[config.mk]
export PLATFORM = ihp-sg13g2
export DESIGN_NAME = mips_cpu_bus_bridge
export DESIGN_NICKNAME = d
export VERILOG_FILES = /design/src/rtl/mips_cpu_bus_bridge.sv
export SDC_FILE = /design/constraint.sdc
export NUM_CORES = 1
export LEC_CHECK = 0
export BUFFER_PORTS_ARGS = -buffer_cell sg13g2_buf_2
export CAP_MARGIN = 20
export CORE_AREA = 18 18 134 137
export DETAILED_ROUTE_END_ITERATION = 12
export DIE_AREA = 0 0 152 155
export GPL_TIMING_DRIVEN = 0
export PLACE_DENSITY = 0.93
export SLEW_MARGIN = 15
export SYNTH_ARGS = -nofsm -noshare
export SYNTH_HDL_FRONTEND = slang
export SYNTH_SLANG_ARGS = --single-unit
[constraint.sdc]
create_clock -name clk -period 3.7 [get_ports clk]
set_clock_uncertainty 0.15 [all_clocks]
set_input_delay 0.555 -clock clk [delete_from_list [all_inputs] [get_ports clk]]
set_output_delay 0.555 -clock clk [all_outputs]
set_load 0.05 [all_outputs]
[src/rtl/mips_cpu_bus_bridge.sv]
`default_nettype none
// ============================================================================
// Module      : mips_cpu_bus_bridge
// Description : Serialises a Harvard core's instruction fetch and optional
//               data access onto one Avalon-MM style bus with waitrequest,
//               and pulses the core clk_enable once per completed sequence.
// Revision    : 1.0 - initial release
// ============================================================================
module mips_cpu_bus_bridge #(
  parameter int unsigned MAX_WAIT = 0
) (
  input  logic        clk,
  input  logic        reset,
  output logic        cpu_clk_enable,
  input  logic        cpu_active,
  input  logic [31:0] cpu_instr_address,
  output logic [31:0] cpu_instr_readdata,
  input  logic [31:0] cpu_data_address,
  input  logic        cpu_data_read,
  input  logic        cpu_data_write,
  input  logic [3:0]  cpu_data_byteenable,
  input  logic [31:0] cpu_data_writedata,
  output logic [31:0] cpu_data_readdata,
  output logic [31:0] avm_address,
  output logic        avm_read,
  output logic        avm_write,
  output logic [3:0]  avm_byteenable,
  output logic [31:0] avm_writedata,
  input  logic [31:0] avm_readdata,
  input  logic        avm_waitrequest,
  output logic        bus_error
);

  localparam logic [31:0] C_MAX_WAIT = 32'(MAX_WAIT);

  typedef enum logic [1:0] {
    FETCH  = 2'd0,
    DATA   = 2'd1,
    STEP   = 2'd2,
    HALTED = 2'd3
  } state_t;

  state_t      r_state;
  state_t      w_state_next;
  logic [31:0] r_wait_cnt;
  logic [31:0] w_wait_inc;
  logic [31:0] r_instr_readdata;
  logic [31:0] r_data_readdata;
  logic        r_bus_error;
  logic        w_strobe;
  logic        w_done;
  logic        w_timeout;
  logic        w_data_req;

  assign cpu_instr_readdata = r_instr_readdata;
  assign cpu_data_readdata  = r_data_readdata;
  assign bus_error          = r_bus_error;

  // Bus strobes are decoded from the registered state and the core's live
  // (stable) request lines so the first bus cycle of a sequence starts right
  // after the stepping edge; reset gates everything off immediately.
  always_comb begin
    w_state_next   = r_state;
    cpu_clk_enable = 1'b0;
    avm_read       = 1'b0;
    avm_write      = 1'b0;
    avm_address    = 32'h0;
    avm_byteenable = 4'h0;
    avm_writedata  = 32'h0;
    w_data_req     = cpu_data_read | cpu_data_write;

    if (reset) begin
      case (r_state)
        FETCH: begin
          if (cpu_active) begin
            avm_read       = 1'b1;
            avm_address    = cpu_instr_address;
            avm_byteenable = 4'hF;
          end
        end
        DATA: begin
          if (cpu_data_write) begin
            avm_write      = 1'b1;
            avm_address    = cpu_data_address;
            avm_byteenable = cpu_data_byteenable;
            avm_writedata  = cpu_data_writedata;
          end else if (cpu_data_read) begin
            avm_read       = 1'b1;
            avm_address    = cpu_data_address;
            avm_byteenable = 4'hF;
          end
        end
        STEP:    cpu_clk_enable = 1'b1;
        default: ;
      endcase
    end

    w_strobe   = avm_read | avm_write;
    w_done     = w_strobe & ~avm_waitrequest;
    w_wait_inc = (r_wait_cnt == 32'hFFFF_FFFF) ? r_wait_cnt : r_wait_cnt + 32'd1;
    w_timeout  = (C_MAX_WAIT != 32'd0) && w_strobe && avm_waitrequest &&
                 (w_wait_inc == C_MAX_WAIT);

    case (r_state)
      FETCH: begin
        if (!cpu_active) begin
          w_state_next = HALTED;
        end else if (w_timeout) begin
          w_state_next = HALTED;
        end else if (w_done) begin
          w_state_next = w_data_req ? DATA : STEP;
        end
      end
      DATA: begin
        // A vanished request cannot complete; step rather than hang.
        if (!w_data_req) begin
          w_state_next = STEP;
        end else if (w_timeout) begin
          w_state_next = HALTED;
        end else if (w_done) begin
          w_state_next = STEP;
        end
      end
      STEP:    w_state_next = FETCH;
      default: w_state_next = HALTED;
    endcase
  end

  // State register.
  always_ff @(posedge clk or negedge reset) begin
    if (!reset) begin
      r_state <= FETCH;
    end else begin
      r_state <= w_state_next;
    end
  end

  // Consecutive-stall counter: counts stalled strobe cycles, clears otherwise.
  always_ff @(posedge clk or negedge reset) begin
    if (!reset) begin
      r_wait_cnt <= 32'h0;
    end else if (w_strobe && avm_waitrequest) begin
      r_wait_cnt <= w_wait_inc;
    end else begin
      r_wait_cnt <= 32'h0;
    end
  end

  // Latch returned words for the core and keep the timeout flag sticky.
  always_ff @(posedge clk or negedge reset) begin
    if (!reset) begin
      r_instr_readdata <= 32'h0;
      r_data_readdata  <= 32'h0;
      r_bus_error      <= 1'b0;
    end else begin
      if (w_done && (r_state == FETCH)) begin
        r_instr_readdata <= avm_readdata;
      end
      if (w_done && (r_state == DATA) && avm_read) begin
        r_data_readdata <= avm_readdata;
      end
      if (w_timeout) begin
        r_bus_error <= 1'b1;
      end
    end
  end

endmodule
`default_nettype wire

[ihp-sg13g2_excerpts/config.mk]
# From ihp-sg13g2/config.mk (excerpt)
# The design's config.mk overrides what is set with ?=.
export DONT_USE_CELLS += \
sg13g2_lgcp_1 \
sg13g2_sighold \
sg13g2_slgcp_1 \
sg13g2_dfrbp_2
export IO_PLACER_V ?= Metal2
export IO_PLACER_H ?= Metal3
export MIN_ROUTING_LAYER    ?= Metal2
export MAX_ROUTING_LAYER    ?= Metal5
[ihp-sg13g2_excerpts/tech.lef]
# From ihp-sg13g2/lef/sg13g2_tech.lef (excerpt)
LAYER Metal2
  TYPE ROUTING ;
  DIRECTION VERTICAL ;
  PITCH 0.48 ;
  WIDTH 0.20 ;
END Metal2
LAYER Metal3
  TYPE ROUTING ;
  DIRECTION HORIZONTAL ;
  PITCH 0.42 ;
  WIDTH 0.20 ;
END Metal3
LAYER Metal4
  TYPE ROUTING ;
  DIRECTION VERTICAL ;
  PITCH 0.48 ;
  WIDTH 0.20 ;
END Metal4
LAYER Metal5
  TYPE ROUTING ;
  DIRECTION HORIZONTAL ;
  PITCH 0.42 ;
  WIDTH 0.20 ;
END Metal5
# From ihp-sg13g2/lef/sg13g2_stdcell.lef (excerpt)
SITE CoreSite
  CLASS CORE ;
  SIZE 0.48 BY 3.78 ;
END CoreSite
[ihp-sg13g2_excerpts/setRC.tcl]
# From ihp-sg13g2/setRC.tcl (excerpt)
# Resistance in kohm and capacitance in pF, per um of wire. Final timing uses extracted values instead.
set_layer_rc -layer Metal2 -resistance 2.53519E-03 -capacitance 1.69121E-04
set_layer_rc -layer Metal3 -resistance 1.54329E-03 -capacitance 1.82832E-04
set_layer_rc -layer Metal4 -resistance 6.31424E-04 -capacitance 1.66454E-04
set_layer_rc -layer Metal5 -resistance 6.84051E-04 -capacitance 8.57431E-05
set_wire_rc -signal -resistance 2.07259E-03 -capacitance 1.73072E-04
set_wire_rc -clock -resistance 2.48603E-03 -capacitance 1.44812E-04
[ihp-sg13g2_excerpts/cells.lib]
/* Excerpt of the cell library that the flow read, with its values unchanged. Cells: for some kinds
   of gate, the type with the most total area after synthesis of run 1. Some cells of the worst
   setup path after layout of run 1 are included. Delay tables are given for some arcs of that path.
   The other tables are samples, cut to their first index points. Other cells, attributes and tables
   are omitted. */
/* ihp-sg13g2/lib/sg13g2_stdcell_typ_1p20V_25C.lib */
library (sg13g2_stdcell_typ_1p20V_25C) {
  delay_model : table_lookup;
  capacitive_load_unit (1,pf);
  leakage_power_unit : "1pW";
  time_unit : "1ns";
  voltage_unit : "1V";
  input_threshold_pct_fall : 50;
  input_threshold_pct_rise : 50;
  nom_temperature : 25;
  nom_voltage : 1.2;
  output_threshold_pct_fall : 50;
  output_threshold_pct_rise : 50;
  slew_lower_threshold_pct_fall : 20;
  slew_lower_threshold_pct_rise : 20;
  slew_upper_threshold_pct_fall : 80;
  slew_upper_threshold_pct_rise : 80;
  operating_conditions (sg13g2_stdcell_typ_1p20V_25C) {
    process : 1;
    temperature : 25;
    voltage : 1.2;
  }
  lu_table_template (TIMING_DELAY_7x7ds1) {
    variable_1 : input_net_transition;
    variable_2 : total_output_net_capacitance;
  }
  power_lut_template (passive_POWER_7x1ds1) {
    variable_1 : input_transition_time;
  }
  cell (sg13g2_a21oi_1) {
    area : 9.072;
    cell_leakage_power : 114.477;
    pin (Y) {
      direction : "output";
      function : "!((A1*A2)+B1)";
      max_capacitance : 0.3;
    }
    pin (A1) {
      direction : "input";
      capacitance : 0.00301392;
    }
    pin (A2) {
      direction : "input";
      capacitance : 0.00304949;
    }
    pin (B1) {
      direction : "input";
      capacitance : 0.00287829;
    }
  }
  cell (sg13g2_and2_1) {
    area : 9.072;
    cell_leakage_power : 137.61;
    pin (X) {
      direction : "output";
      function : "(A*B)";
      max_capacitance : 0.3;
    }
    pin (A) {
      direction : "input";
      capacitance : 0.00254256;
    }
    pin (B) {
      direction : "input";
      capacitance : 0.00253612;
    }
  }
  cell (sg13g2_buf_1) {
    area : 7.2576;
    pin (X) {
      direction : "output";
      function : "A";
      max_capacitance : 0.3;
      timing () {
        related_pin : "A";
        timing_sense : positive_unate;
        timing_type : combinational;
        cell_rise (TIMING_DELAY_7x7ds1) {
          index_1 ("0.0186, 0.0966, 0.174, 0.3294, 0.6408, 1.263, 2.5074");
          index_2 ("0.001, 0.0234, 0.039, 0.0648, 0.108, 0.18, 0.3");
          values ( \
            "0.0497009, 0.115315, 0.158891, 0.230819, 0.350969, 0.551218, 0.884669", \
            "0.0829743, 0.149228, 0.192875, 0.26469, 0.385024, 0.585176, 0.91895", \
            "0.103788, 0.170779, 0.214343, 0.286279, 0.406452, 0.606907, 0.940268", \
            "0.132908, 0.202704, 0.246186, 0.317797, 0.437829, 0.63809, 0.971759", \
            "0.172056, 0.249008, 0.292117, 0.363637, 0.483223, 0.683356, 1.01661", \
            "0.224761, 0.315172, 0.358203, 0.429152, 0.5489, 0.747993, 1.08054", \
            "0.295565, 0.406667, 0.45348, 0.525325, 0.64542, 0.845755, 1.1786" \
          );
        }
      }
    }
    pin (A) {
      direction : "input";
      capacitance : 0.00226339;
    }
  }
  cell (sg13g2_dfrbpq_1) {
    area : 48.9888;
    cell_leakage_power : 510.516;
    pin (Q) {
      direction : "output";
      function : "IQ";
      max_capacitance : 0.3;
    }
    pin (CLK) {
      direction : "input";
      capacitance : 0.00276968;
      internal_power () {
        rise_power (passive_POWER_7x1ds1) {
          index_1 ("0.0186, 0.0966");
          values ( \
            "0.0110468, 0.0106605" \
          );
        }
      }
    }
    pin (D) {
      direction : "input";
      capacitance : 0.00141962;
    }
    pin (RESET_B) {
      direction : "input";
      capacitance : 0.00508666;
    }
    ff (IQ,IQN) {
      clear : "RESET_B'";
      clocked_on : "CLK";
      next_state : "D";
    }
  }
  cell (sg13g2_mux2_1) {
    area : 18.144;
    cell_leakage_power : 246.339;
    pin (X) {
      direction : "output";
      function : "(!S*A0)+(S*A1)";
      max_capacitance : 0.3;
    }
    pin (A0) {
      direction : "input";
      capacitance : 0.00278055;
    }
    pin (A1) {
      direction : "input";
      capacitance : 0.00288461;
    }
    pin (S) {
      direction : "input";
      capacitance : 0.00505031;
    }
  }
  cell (sg13g2_nand2b_1) {
    area : 9.072;
    pin (Y) {
      direction : "output";
      function : "!(!A_N*B)";
      max_capacitance : 0.3;
      timing () {
        related_pin : "B";
        timing_sense : negative_unate;
        timing_type : combinational;
        cell_fall (TIMING_DELAY_7x7ds1) {
          index_1 ("0.0186, 0.0966, 0.174, 0.3294, 0.6408, 1.263, 2.5074");
          index_2 ("0.001, 0.0234, 0.039, 0.0648, 0.108, 0.18, 0.3");
          values ( \
            "0.0378554, 0.132506, 0.196462, 0.302053, 0.478916, 0.773413, 1.26427", \
            "0.0611691, 0.167966, 0.232847, 0.338875, 0.515902, 0.81089, 1.30158", \
            "0.0754259, 0.198831, 0.266945, 0.37446, 0.551809, 0.846785, 1.33795", \
            "0.0940075, 0.24977, 0.326231, 0.441276, 0.622631, 0.918241, 1.40941", \
            "0.118875, 0.329258, 0.423382, 0.556032, 0.754215, 1.0608, 1.55492", \
            "0.15409, 0.447406, 0.570418, 0.737968, 0.97323, 1.31611, 1.83709", \
            "0.205912, 0.609021, 0.783527, 1.00924, 1.31097, 1.72908, 2.32408" \
          );
        }
      }
    }
    pin (A_N) {
      direction : "input";
      capacitance : 0.00224218;
    }
    pin (B) {
      direction : "input";
      capacitance : 0.00302537;
    }
  }
  cell (sg13g2_nand3_1) {
    area : 9.072;
    cell_leakage_power : 87.1848;
    pin (Y) {
      direction : "output";
      function : "!(A*B*C)";
      max_capacitance : 0.3;
    }
    pin (A) {
      direction : "input";
      capacitance : 0.00287977;
    }
    pin (B) {
      direction : "input";
      capacitance : 0.00300949;
    }
    pin (C) {
      direction : "input";
      capacitance : 0.00297917;
    }
  }
  cell (sg13g2_nor3_2) {
    area : 16.3296;
    pin (Y) {
      direction : "output";
      function : "!(A+B+C)";
      max_capacitance : 0.6;
      timing () {
        related_pin : "C";
        timing_sense : negative_unate;
        timing_type : combinational;
        cell_rise (TIMING_DELAY_7x7ds1) {
          index_1 ("0.0186, 0.0966, 0.174, 0.3294, 0.6408, 1.263, 2.5074");
          index_2 ("0.001, 0.0468, 0.078, 0.1296, 0.216, 0.36, 0.6");
          values ( \
            "0.0462979, 0.253526, 0.390759, 0.617562, 0.997037, 1.62928, 2.68308", \
            "0.0695274, 0.282839, 0.420789, 0.648393, 1.02916, 1.66096, 2.71514", \
            "0.0837911, 0.313448, 0.451341, 0.678827, 1.05892, 1.69223, 2.74592", \
            "0.103388, 0.372808, 0.514885, 0.74282, 1.1224, 1.75539, 2.80949", \
            "0.131708, 0.469908, 0.631673, 0.872589, 1.25616, 1.88833, 2.94145", \
            "0.171893, 0.606864, 0.806901, 1.08925, 1.50625, 2.1514, 3.20189", \
            "0.229713, 0.794729, 1.05377, 1.40776, 1.91268, 2.63493, 3.73142" \
          );
        }
      }
    }
    pin (A) {
      direction : "input";
      capacitance : 0.00575969;
    }
    pin (B) {
      direction : "input";
      capacitance : 0.0057518;
    }
    pin (C) {
      direction : "input";
      capacitance : 0.00557185;
    }
  }
}
* Word-level counts from Yosys, hierarchy flattened *
Index checks and enable logic that the tools add are counted.

storage, ports and cells
  output and inout bits = 136
  bits in registers = 66
  bits of input ports = 138

cells by class
  eq/ne operators = 4
  mux-type cells = 29
  reductions and logical operators = 5
  bitwise gates (word level) = 4

operator list
  kind                  count
  $mux W32              7
  $pmux W32 S2          1
  $mux W4               4
  $mux W2               5
  $mux W1               9
  $pmux W4 S2           1
  $ne A3 B3 Y1 const B  2
  $pmux W2 S3           1
  $logic_and A1 B1 Y1   3
  $eq A2 B1 Y1 const B  1
  $eq A2 B2 Y1 const B  1
  $logic_not A2 Y1      1
  $or A1 B1 Y1          2
  $pmux W1 S2           1
  $reduce_and A2 Y1     1
  $and A1 B1 Y1         1
  $not A1 Y1            1

* Depth between registers and ports, before layout *
Gate-level depths: netlist of run 1.

  depth in word-level cells = 9
  gate-level depth with buffers = 7
  mapped depth without buffers = 3

* Least setup slack after synthesis of run 1 *
No wires, ideal clock.

  path kind = in2out
  start = input cpu_active
  end = output avm_byteenable[0]
  stages = 4
  arrival = 1.484 ns
  setup slack = 1.511 ns
  path through = buf_1 nand2b_1 a21oi_1 a21o_1

between the ends
  cells in the longest elaborated chain, start to end = 3

ends and longest elaborated chain
  item         line  RTL
  from (decl)  15    input logic cpu_active,
  $mux W4      75    if (cpu_active) begin
  $pmux W4 S2  73    case (r_state)
  $mux W4      72    if (reset) begin
  to (decl)    27    output logic [3:0] avm_byteenable,

No other way between the ends.

* Worst setup path after layout of run 1 *
  start = input reset
  end = output avm_writedata[7]

between the ends
  cells in the longest elaborated chain, start to end = 1

ends and longest elaborated chain
  item         line  RTL
  from (decl)  13    input logic reset,
  $mux W32     72
  to (decl)    28    output logic [31:0] avm_writedata,

No other way between the ends.

* The excerpt's cells in the synthesized netlist of run 1 *
cells by type
  library cell                   count  area (um^2)
  dfrbpq_1                       66     3233.3
  mux2_1                         65     1179.4
  nand3_1                        65     589.7
  a21oi_1                        34     308.4
  and2_1                         33     299.4
  buf_1                          21     152.4
  nand2b_1                       3      27.2
  nor3_2                         1      16.3
  types not in the excerpt (15)  34     397.3
  all cells                      322    6203.4

* Worst setup path after layout of run 1, arc by arc *
With extracted wires. A load is pins plus wire; the timer also models wire resistance, so a delay can differ from the table's value at that load.

start of the path
  path kind = in2out
  input arrival = 0.5550 ns

arc by arc
  library cell  pins  edge in and out  input wire delay (ns)  input transition (ns)  load capacitance (pF)  cell delay (ns)
  buf_2         A->X  rise->rise       0.0001                 0.0001                 0.0035                 0.0510
  buf_1         A->X  rise->rise       0.0000                 0.0186                 0.0404                 0.1620
  buf_1         A->X  rise->rise       0.0012                 0.1698                 0.0505                 0.2450
  nand2b_1      B->Y  rise->fall       0.0002                 0.2105                 0.0140                 0.1558
  nor3_2        C->Y  fall->rise       0.0001                 0.1139                 0.0129                 0.1292
  buf_1         A->X  rise->rise       0.0001                 0.1236                 0.0343                 0.1871
  buf_1         A->X  rise->rise       0.0005                 0.1457                 0.0144                 0.1362
  buf_1         A->X  rise->rise       0.0002                 0.0691                 0.0339                 0.1663
  and2_1        B->X  rise->rise       0.0004                 0.1438                 0.0066                 0.1321
  buf_2         A->X  rise->rise       0.0001                 0.0414                 0.0571                 0.1511

at the end point
  arrival = 2.0747 ns
  required time = 2.9950 ns
  setup slack = 0.9203 ns

==> metrics.md, run 1 <==
| Metric | Value |
|---|---|
| Post-route ant nets | 0 |
| Post-Syn Area | around 6200 um^2 |
| Minimum clock period | about 2800 ps |
| Core Region | around 14,000 um^2 |
| Commonest non-fill, non-tap cell in the layout | buf_2 |
| Vias per inst | between 5 and 6 |
| Violated checks | fanout limit |
| Post-CTS Setup Repair Bufs | 0 |
| Setup TNS | 0 ps |
| Share of layout cells above drive strength 1 | roughly 45% |
| Critical Path Sink Type | output port |
| Critical Path Source Type | input pin |
| Period utilization | about three quarters |
| Post-synthesis sequential area ratio | a little over half |
| Area grow syn2layout | 51.6% |
| Clock transition at path regs | ~30 ps |
| First-pass GRT wire length | around 31,000 um |
| Final net count | about 790 |
| HPWL after detailed placement | between 15,000 and 20,000 um |
| CTS Root Cell | buf_4 |
| Post-Syn Instances | ~320 |
| Maximum clock frequency | ~360 MHz |
| #FFs+latches synth | 66 |
| Unrepaired setup endpoints after global routing | no |
| Max transition margin | about 90% |
| Drt first pass iters | 4 |
| Max-fanout violation count | 1 |
| Initial core utilization | 45.8% |
| Num Clock Sinks | 66 |
| Critical path data arrival time | just over 2000 ps |
| Synth unique cells | 23 |
| Overall die height | 155 um |
| Metal2 WL | 12,200 um |
| Max-Cap Viols | 0 |
| Final hold slack | 167 ps |
| Fillers | ~640 |
| Final Hold Vio Count | 0 |
| Routed len/inst | around 33 um |
| Post-synthesis average cell area | slightly below 20 um^2 |
| Final slew viol count | 0 |
| Cts hold-fix bufs | 0 |
| Crit-path max FO | 8 |
| Gpl congestion | 0.628 |
| N_diodes | 0 |
| Setup CP Type | in2out |
| Setup violators final | 0 |
| Power Density | ~380 nW/um^2 |
| CTS max path bufs | 2 |
| # rows | 31 |
| Via count | about 3.8k |
| Drt first-iter violations | between 200 and 300 |
| CTS tree | built |
| H-tree Lvls | 4 |
| Die span in x | about 150 um |
| Gr usage total | between 10% and 20% |
| Initial antenna violation count | 0 |
| Slew at the pin with the worst max-slew slack | 260 ps |
| Die area | ~24,000 um^2 |
| GRT overflow | 0 |
| Routed wl Metal4 | 684 um |
| Post_cts resized | 0 |
| # DRC | 0 |
| Port Buffers | between 200 and 300 |
| Post-Syn Nets | 460 |
| CTS buffer count | 17 |
| WP data required | between 2000 and 3000 ps |
| Largest net degree at the start of global routing | 17 |
| Clock latency on the worst-skew pair | approximately 330 ps |
| Hold Crit Class | reg2reg |
| Most frequent cells in the layout | buf_2, dfrbpq_1, nand3_1, mux2_1, buf_1 |
| Final WL | 21,600 um |
| # Taps | 0 |
| Metal3 WL post-DR | around 8600 um |
| Leak | ~330 nW |
| Outcome | finished with violations |
| Maximum VDD drop | 4600 uV |
| Number of global-route vias before repair | about 3.9k |
| DR top layer | Metal4 |
| Ys Warns | 1 |
| IO Pins | 274 |
## flip-flops by register name, indices dropped and copies added (netlist names)
signal and flops:
cpu_data_readdata 32, cpu_instr_readdata 32, r_state 2
## area by class of cell
| cell class | instances | area, um^2 | area share [%] |
|---|---|---|---|
| flip-flops and latches | 66 | 3230 | 34.4 |
| repair buffers | 309 | 2730 | 29.1 |
| multi-input cells | 219 | 2610 | 27.8 |
| clock buffers | 17 | 392 | 4.17 |
| plain buffers | 31 | 323 | 3.43 |
| clock inverters | 14 | 76.2 | 0.810 |
| inverters | 5 | 27.2 | 0.289 |
| tie cells | 1 | 7.26 | 0.0772 |
## per-stage QoR
step	utilization, %	power (W)	instances	setup slack [ps]	instance area, um^2
floorplan	-	0.00253	322	1510	6200
global placement	63.9	0.00298	593	739	8660
detailed placement	65.9	0.00305	631	893	8940
CTS	69.4	0.00362	662	902	9410
global route	69.4	0.00374	662	749	9410
finish	69.4	0.00361	662	920	9410
## power by group
group	switching, W	internal, W
logic	0.00103	0.000505
registers	0.000123	0.00141
clock network	0.000210	0.000337
## critical path: stages
cell and delay, ps:
buf_2 50, buf_1 160, buf_1 240, nand2b_1 160, nor3_2 130, buf_1 190
buf_1 140, buf_1 170, and2_1 130, buf_2 150
## logic make-up (layout without fill, tap and decap cells)
kind of cell	after synthesis	after routing	synth area share [%]
compound gates	43	43	6.55
buf+inv	36	376	5.64
flops	66	66	52.1
mux	65	65	19.0
other cells	1	1	0.117
simple gates	111	111	16.6
## Yosys cell counts
master | n | share of area, %
tielo | 1 | 0.12
a21o_1 | 4 | 0.82
nor3_1 | 1 | 0.15
and2_1 | 33 | 4.8
nor3_2 | 1 | 0.26
mux2_1 | 65 | 19
nand3b_1 | 1 | 0.20
buf_1 | 21 | 2.5
or3_1 | 1 | 0.20
o21ai_1 | 4 | 0.58
buf_4 | 4 | 0.94
nand3_1 | 65 | 9.5
a22oi_1 | 1 | 0.17
nor2b_1 | 3 | 0.44
a21oi_1 | 34 | 5.0
nand2b_1 | 3 | 0.44
nor2_2 | 1 | 0.18
buf_8 | 4 | 1.5
or2_1 | 1 | 0.15
dfrbpq_1 | 66 | 52
inv_1 | 5 | 0.44
buf_2 | 2 | 0.29
and3_1 | 1 | 0.20
## layer usage
metal	up-vias	track usage (%)
Metal1	1857	-
Metal3	119	17.2
Metal4	0	0.158
Metal5	-	0
Metal2	1873	33.2
## final timing paths
kind / startpoint / end / slack (ps) / cells past startpoint
max: reset / avm_writedata[7] / 920 / 10
min: cpu_instr_readdata[31] / cpu_instr_readdata[31] / 170 / 1
max reg2reg: r_state[0] / cpu_data_readdata[18] / 1970 / 9
min reg2reg: cpu_instr_readdata[31] / cpu_instr_readdata[31] / 170 / 1
max in group asynchronous: reset / cpu_data_readdata[8] / 1990 / 6
min in group asynchronous: reset / cpu_instr_readdata[30] / 440 / 2
(Power assumes the default switching activity.)
==> run 2, diff against run 1 <==
--- a/config.mk
+++ b/config.mk
@@ -7,11 +7,11 @@
 export LEC_CHECK = 0
 export BUFFER_PORTS_ARGS = -buffer_cell sg13g2_buf_2
 export CAP_MARGIN = 20
-export CORE_AREA = 18 18 134 137
+export CORE_AREA = 18 18 146 149
 export DETAILED_ROUTE_END_ITERATION = 12
-export DIE_AREA = 0 0 152 155
+export DIE_AREA = 0 0 164 167
 export GPL_TIMING_DRIVEN = 0
-export PLACE_DENSITY = 0.93
+export PLACE_DENSITY = 0.82
 export SLEW_MARGIN = 15
 export SYNTH_ARGS = -nofsm -noshare
 export SYNTH_HDL_FRONTEND = slang
==> constraint.sdc (replaced) <==
create_clock -name clk -period 2.5 [get_ports clk]
set_clock_uncertainty 0.15 [all_clocks]
set_input_delay 0.375 -clock clk [delete_from_list [all_inputs] [get_ports clk]]
set_output_delay 0.375 -clock clk [all_outputs]
set_load 0.05 [all_outputs]
==> run 2 against run 1 <==
  * The flow still finishes with violations (fanout limit)
  * Power up 47%
  * Global-route usage down 2.5 points
  * Worst hold slack worse by 66 ps
  * Non-clock buffer count up 1
  * Critical path type unchanged
  * Via count down 3.8%
  * Sequential share of layout area about the same
  * Sequential power up 47%
  * Die area up 16%
==> metrics.md, run 2 (synthesis results as in run 1) <==
| Metric | Value |
|---|---|
| # rows | 34 (+9.7%) |
| Critical Path Source Type | input pin |
| Drt first pass iters | 4 (unchanged) |
| Die area | 27,400 um^2 (+16%) |
| Vias per inst | 5.58 (-4.0%) |
| First-pass GRT wire length | 29,400 um (-5.6%) |
| Fillers | 880 (+39%) |
| CTS max path bufs | 2 (unchanged) |
| Placed Area | 8940 um^2 (unchanged) |
| Worst slack at placement | 182 ps (-710 ps) |
| Crit-path max FO | 8 (unchanged) |
| Most used cell along the critical path | buf_1 |
| R2r startpoint | r_state[0] |
| Maximum VDD drop | 5860 uV (+27%) |
| Via count | 3,701 (-3.8%) |
| Max transition margin | 89.4% (-0.17 points) |
| Final WS setup | 206 ps (-714 ps) |
| CP startpoint | reset |
| Gr usage total | 9.65% (-2.5 points) |
| # Taps | 0 (unchanged) |
| Core Region | 16,400 um^2 (+21%) |
| Gpl congestion | 0.624 (-0.68%) |
| Post-CTS Setup Repair Bufs | 0 (unchanged) |
| Hold Crit Class | in2reg |
| Outcome | finished with violations |
| Unrepaired setup endpoints after global routing | no |
| Initial antenna violation count | 0 (unchanged) |
| Initial core utilization | 37.8% (-8.0 points) |
| Core Util, Final | 57.4% (-12 points) |
| Num Clock Sinks | 66 (unchanged) |
| N_diodes | 0 (unchanged) |
| Largest net degree at the start of global routing | 17 (unchanged) |
| Cts hold-fix bufs | 0 (unchanged) |
| CTS tree | built |
| Final net count | 789 (+0.13%) |
| WP data required | 1980 ps (-1010 ps) |
| Slew at the pin with the worst max-slew slack | 265 ps (+4.39 ps) |
| # DRC | 0 (unchanged) |
| Final slew viol count | 0 (unchanged) |
| Drt first-iter violations | 181 (-28%) |
| Metal3 WL post-DR | 8640 um (about the same) |
| Post_cts resized | 0 (unchanged) |
| Area grow syn2layout | 51.7% (about the same) |
| H-tree Lvls | 4 (unchanged) |
| Final Hold Vio Count | 0 (unchanged) |
| Violated checks | fanout limit |
| Maximum clock frequency | 436 MHz |
| Minimum clock period | 2290 ps |
| Power Density | 564 nW/um^2 (+47%) |
| Overall die height | 167 um (+7.7%) |
| Setup CP Type | in2out |
| Die span in x | 164 um (+7.9%) |
| Hold Startpoint | avm_readdata[9] |
| Setup violators final | 0 (unchanged) |
| Setup TNS | 0 ps (unchanged) |
| Most frequent cells in the layout | buf_2, dfrbpq_1, nand3_1, mux2_1, buf_1 |
| Period utilization | around 92% |
| Routed len/inst | 30.6 um (-6.1%) |
| Critical-path cell list | buf_2 -> buf_1 -> buf_1 -> nand2b_1 -> nor3_2 -> buf_1 -> buf_1 -> buf_1 -> and2_1 -> buf_2 |
| Clock transition at path regs | 30 ps (about the same) |
| Number of global-route vias before repair | 3,836 (-2.1%) |
| Clock latency on the worst-skew pair | 320 ps (about the same) |
| GRT overflow | 0 (unchanged) |
| Commonest non-fill, non-tap cell in the layout | buf_2 |
| Max-fanout violation count | 1 (unchanged) |
| Max incr delay on CP | 230 ps (about the same) |
| Leak | 512 nW (+53%) |
| CP max-delay cell | buf_1 |
| Critical path data arrival time | 1770 ps (-300 ps) |
| Final WL | 20,300 um (-5.9%) |
| Port Buffers | 271 (unchanged) |
| CTS Root Cell | buf_4 |
| IO Pins | 274 (unchanged) |
| Share of layout cells above drive strength 1 | 45.2% (-0.068 points) |
| Max-Cap Viols | 0 (unchanged) |
| Routed wl Metal4 | 623 um (-8.9%) |
| Cell area after layout | 9410 um^2 (about the same) |
| CTS buffer count | 17 (unchanged) |
| HPWL after detailed placement | 17,500 um (-1.2%) |
| Metal2 WL | 11,000 um (-9.9%) |
| Critical Path Sink Type | output port |
| Final hold slack | 101 ps (-66.2 ps) |
| Post-route ant nets | 0 (unchanged) |
-- run 2: where the power goes --
group / total, W / switching, W / internal [W]
clock: 0.000806 / 0.000309 / 0.000498
sequential: 0.00225 / 0.000164 / 0.00208
combinational: 0.00226 / 0.00151 / 0.000748
total: 0.00531 / 0.00198 / 0.00333
-- run 2: path summary, 6_finish.rpt --
path                                          endpoint  depth (start not counted)  slack (ps)
worst min register to register  cpu_instr_readdata[17]                          1         170
max in group asynchronous         cpu_data_readdata[6]                          4        1460
worst max-delay path                 avm_writedata[14]                         10         210
worst min-delay path             cpu_instr_readdata[9]                          2         100
worst max register to register    cpu_data_readdata[7]                          9         790
min in group asynchronous       cpu_instr_readdata[14]                          3         350
-- run 2: cell type report --
| type | count | area [um^2] | area share (%) |
|---|---|---|---|
| multi-input combinational | 219 | 2610 | 27.8 |
| tie | 1 | 7.26 | 0.0771 |
| clock buffer | 17 | 392 | 4.16 |
| timing repair buffer | 310 | 2740 | 29.1 |
| clock inverter | 14 | 76.2 | 0.810 |
| buffer | 31 | 323 | 3.43 |
| sequential | 66 | 3230 | 34.3 |
| inverter | 5 | 27.2 | 0.289 |
-- run 2: critical path, delay by kind of cell --
kind          cells  cell delay, ps
buf+inv           7            1000
simple gates      3             390
-- run 2: metal layers --
layer / global-route usage, % / up-vias / part of all wire [%]
Metal4: 0 / 0 / 3.1
Metal2: 24.7 / 1732 / 54
Metal3: 14.8 / 109 / 43
Metal1: - / 1860 / -
Metal5: 0 / - / 0
-- run 2: stage by stage --
step / total power (W) / std cells
6_report: 0.00531 / 663
2_1_floorplan: 0.00374 / 322
5_1_grt: 0.00552 / 663
3_3_place_gp: 0.00441 / 593
3_5_place_dp: 0.00451 / 631
4_1_cts: 0.00533 / 662
==> run 3, diff against run 2 <==
--- a/config.mk
+++ b/config.mk
@@ -7,12 +7,12 @@
 export LEC_CHECK = 0
 export BUFFER_PORTS_ARGS = -buffer_cell sg13g2_buf_2
 export CAP_MARGIN = 20
-export CORE_AREA = 18 18 146 149
+export CORE_AREA = 18 18 152 142
 export DETAILED_ROUTE_END_ITERATION = 12
-export DIE_AREA = 0 0 164 167
+export DIE_AREA = 0 0 170 160
 export GPL_TIMING_DRIVEN = 0
-export PLACE_DENSITY = 0.82
-export SLEW_MARGIN = 15
+export PLACE_DENSITY = 0.83
+export SLEW_MARGIN = 20
 export SYNTH_ARGS = -nofsm -noshare
 export SYNTH_HDL_FRONTEND = slang
 export SYNTH_SLANG_ARGS = --single-unit
==> run 3 against run 2 <==
  * Routed wire length shrank 0.25%
  * The run still ends with fanout limit unresolved
  * Utilization is 0.91 points higher
  * Combinational power about the same
  * Worst hold slack got worse by 7.5 ps
  * Sequential share of layout area hardly changed
  * Largest power group is now registers
  * Via count down 0.46%
  * Clock power about the same
  * Worst setup slack better by 85 ps
  * First-iteration DRC count grew 34%
  * Global-route usage about the same
  * Cell count down 0.15%
  * Critical endpoint is now avm_address[25]
  * Clock-buffer cell count did not move
==> metrics.md, run 3 (synthesis results as in run 1) <==
| Metric | Value |
|---|---|
| Violated checks | fanout limit |
| Max transition margin | 89.7% (+0.31 points) |
| Final Hold Vio Count | 0 (unchanged) |
| Share of layout cells above drive strength 1 | 45.3% (+0.068 points) |
| WP data required | 1980 ps (about the same) |
| Metal3 WL post-DR | 8510 um (-1.5%) |
| Num Clock Sinks | 66 (unchanged) |
| Number of global-route vias before repair | 3,856 (+0.52%) |
| Setup TNS | 0 ps (unchanged) |
| WHS Endpoint | cpu_data_readdata[15] |
| Max incr delay on CP | 190 ps (-40 ps) |
| # rows | 32 (-5.9%) |
| Hold Startpoint | avm_readdata[15] |
| CTS buffer count | 17 (unchanged) |
| Most used cell along the critical path | buf_1 |
| Post_cts resized | 0 (unchanged) |
| IO Pins | 274 (unchanged) |
| Maximum clock frequency | 453 MHz (+3.8%) |
| # Taps | 0 (unchanged) |
| Final WL | 20,200 um (-0.25%) |
| Critical Path Source Type | register |
| CTS tree | built |
| CTS max path bufs | 2 (unchanged) |
| First-pass GRT wire length | 29,200 um (-0.93%) |
| Max-fanout violation count | 1 (unchanged) |
| Commonest non-fill, non-tap cell in the layout | buf_2 |
| Worst slack at placement | 304 ps (+121 ps) |
| Routed wl Metal4 | 493 um (-21%) |
| Cts hold-fix bufs | 0 (unchanged) |
| R2r startpoint | r_state[0] |
| Die area | 27,200 um^2 (-0.69%) |
| Setup violators final | 0 (unchanged) |
| CP max-delay cell | dfrbpq_1 |
| Leak | 495 nW (-3.3%) |
| Hold Path Depth | 2 (unchanged) |
| Overall die height | 160 um (-4.2%) |
| Area grow syn2layout | 51.6% (about the same) |
| GRT overflow | 0 (unchanged) |
| Drt first-iter violations | 242 (+34%) |
| Critical Path Sink Type | output port |
| Outcome | finished with violations |
| Via count | 3,684 (-0.46%) |
| Core Util, Final | 58.3% (+0.91 points) |
| Cell count after placement | 629 (-0.32%) |
| Minimum clock period | 2210 ps (-84.9 ps) |
| H-tree Lvls | 4 (unchanged) |
| Hold Crit Class | in2reg |
| R2R cell count | 9 (unchanged) |
| Post-CTS Setup Repair Bufs | 0 (unchanged) |
| Slew at the pin with the worst max-slew slack | 257 ps (-7.65 ps) |
| Max-Cap Viols | 0 (unchanged) |
| Routed len/inst | 30.5 um (-0.10%) |
| Fillers | 861 (-2.2%) |
| Vias per inst | 5.56 (-0.31%) |
| Critical path data arrival time | 1680 ps (-90 ps) |
| Initial antenna violation count | 0 (unchanged) |
| Buffers & Inverters on Critical Path | 6 (-1) |
| Power Density | 563 nW/um^2 (about the same) |
| HPWL after detailed placement | 17,100 um (-2.3%) |
| Clock transition at path regs | 30 ps (about the same) |
| Largest net degree at the start of global routing | 17 (unchanged) |
| Critical-path cell list | buf_8 -> buf_1 -> nor2b_1 -> buf_2 -> buf_1 -> buf_1 -> nand3_1 -> a21oi_1 -> buf_2 |
| Clock latency on the worst-skew pair | 320 ps (about the same) |
| Final WS setup | 291 ps (+84.9 ps) |
| Gpl congestion | 0.613 (-1.7%) |
| Post-route ant nets | 0 (unchanged) |
| Setup CP Type | reg2out |
| N_diodes | 0 (unchanged) |
| R2R setup slack | 770 ps (-20 ps) |
| Unrepaired setup endpoints after global routing | no |
| CTS Root Cell | buf_4 |
| Initial core utilization | 38.4% (+0.63 points) |
| Layout Cells excl Fill | 662 (-0.15%) |
| Period utilization | 88.3% (-3.4 points) |
| Crit-path max FO | 8 (unchanged) |
| Final net count | 788 (-0.13%) |
| Reg2reg end | cpu_data_readdata[25] |
| Gr usage total | 9.67% (+0.020 points) |
| Die span in x | 170 um (+3.7%) |
| Port Buffers | 271 (unchanged) |
| Most frequent cells in the layout | buf_2, dfrbpq_1, nand3_1, mux2_1, buf_1 |
| # DRC | 0 (unchanged) |
| Final slew viol count | 0 (unchanged) |
| Drt first pass iters | 4 (unchanged) |
| Core Region | 16,100 um^2 (-1.6%) |
| Power, Total | 0.00530 W (-0.16%) |
| Metal2 WL | 11,200 um (+1.8%) |
| Top delay family on crit path | buffers and inverters |
| Maximum VDD drop | 4370 uV (-25%) |
[run 3: cell types whose count changed in the layout (fill, tap and decap cells not counted)]
cell	delta
buf_1	-1
[run 3: area by class of cell]
type,instances,area [um^2],share of cell area (%)
flip-flops and latches,66,3230,34.4
repair buffers,309,2730,29.1
multi-input cells,219,2610,27.8
clock buffers,17,392,4.17
plain buffers,31,323,3.43
clock inverters,14,76.2,0.810
inverters,5,27.2,0.289
tie cells,1,7.26,0.0772
[run 3: how the worst max path moves through the flow]
stage | start | to | slack [ps] | cells past startpoint
after floorplan | cpu_active | avm_byteenable[0] | 670 | 4
after global placement | reset | avm_writedata[3] | -100 | 6
after detailed placement | reset | avm_writedata[29] | 300 | 9
after CTS | r_state[0] | avm_address[25] | 280 | 9
after global routing | reset | avm_writedata[8] | 170 | 9
final | r_state[0] | avm_address[25] | 290 | 9
[run 3: power breakdown]
group	total [W]	switching, W	internal, W
logic	0.00225	0.00150	0.000748
clock network	0.000808	0.000309	0.000498
registers	0.00225	0.000163	0.00208
total	0.00530	0.00197	0.00333
[run 3: per-layer routing]
metal	up-vias	GRT usage [%]	part of all wire [%]
Metal5	-	0	0.025
Metal4	2	0	2.4
Metal3	100	14.7	42
Metal2	1727	25.1	55
Metal1	1855	-	-
[run 3: metrics by stage]
step | area (um^2) | hold slack, ps
2_1_floorplan | 6200 | 253
3_3_place_gp | 8660 | 157
3_5_place_dp | 8920 | 160
4_1_cts | 9390 | 79.4
5_1_grt | 9410 | 74.6
6_report | 9410 | 93.8
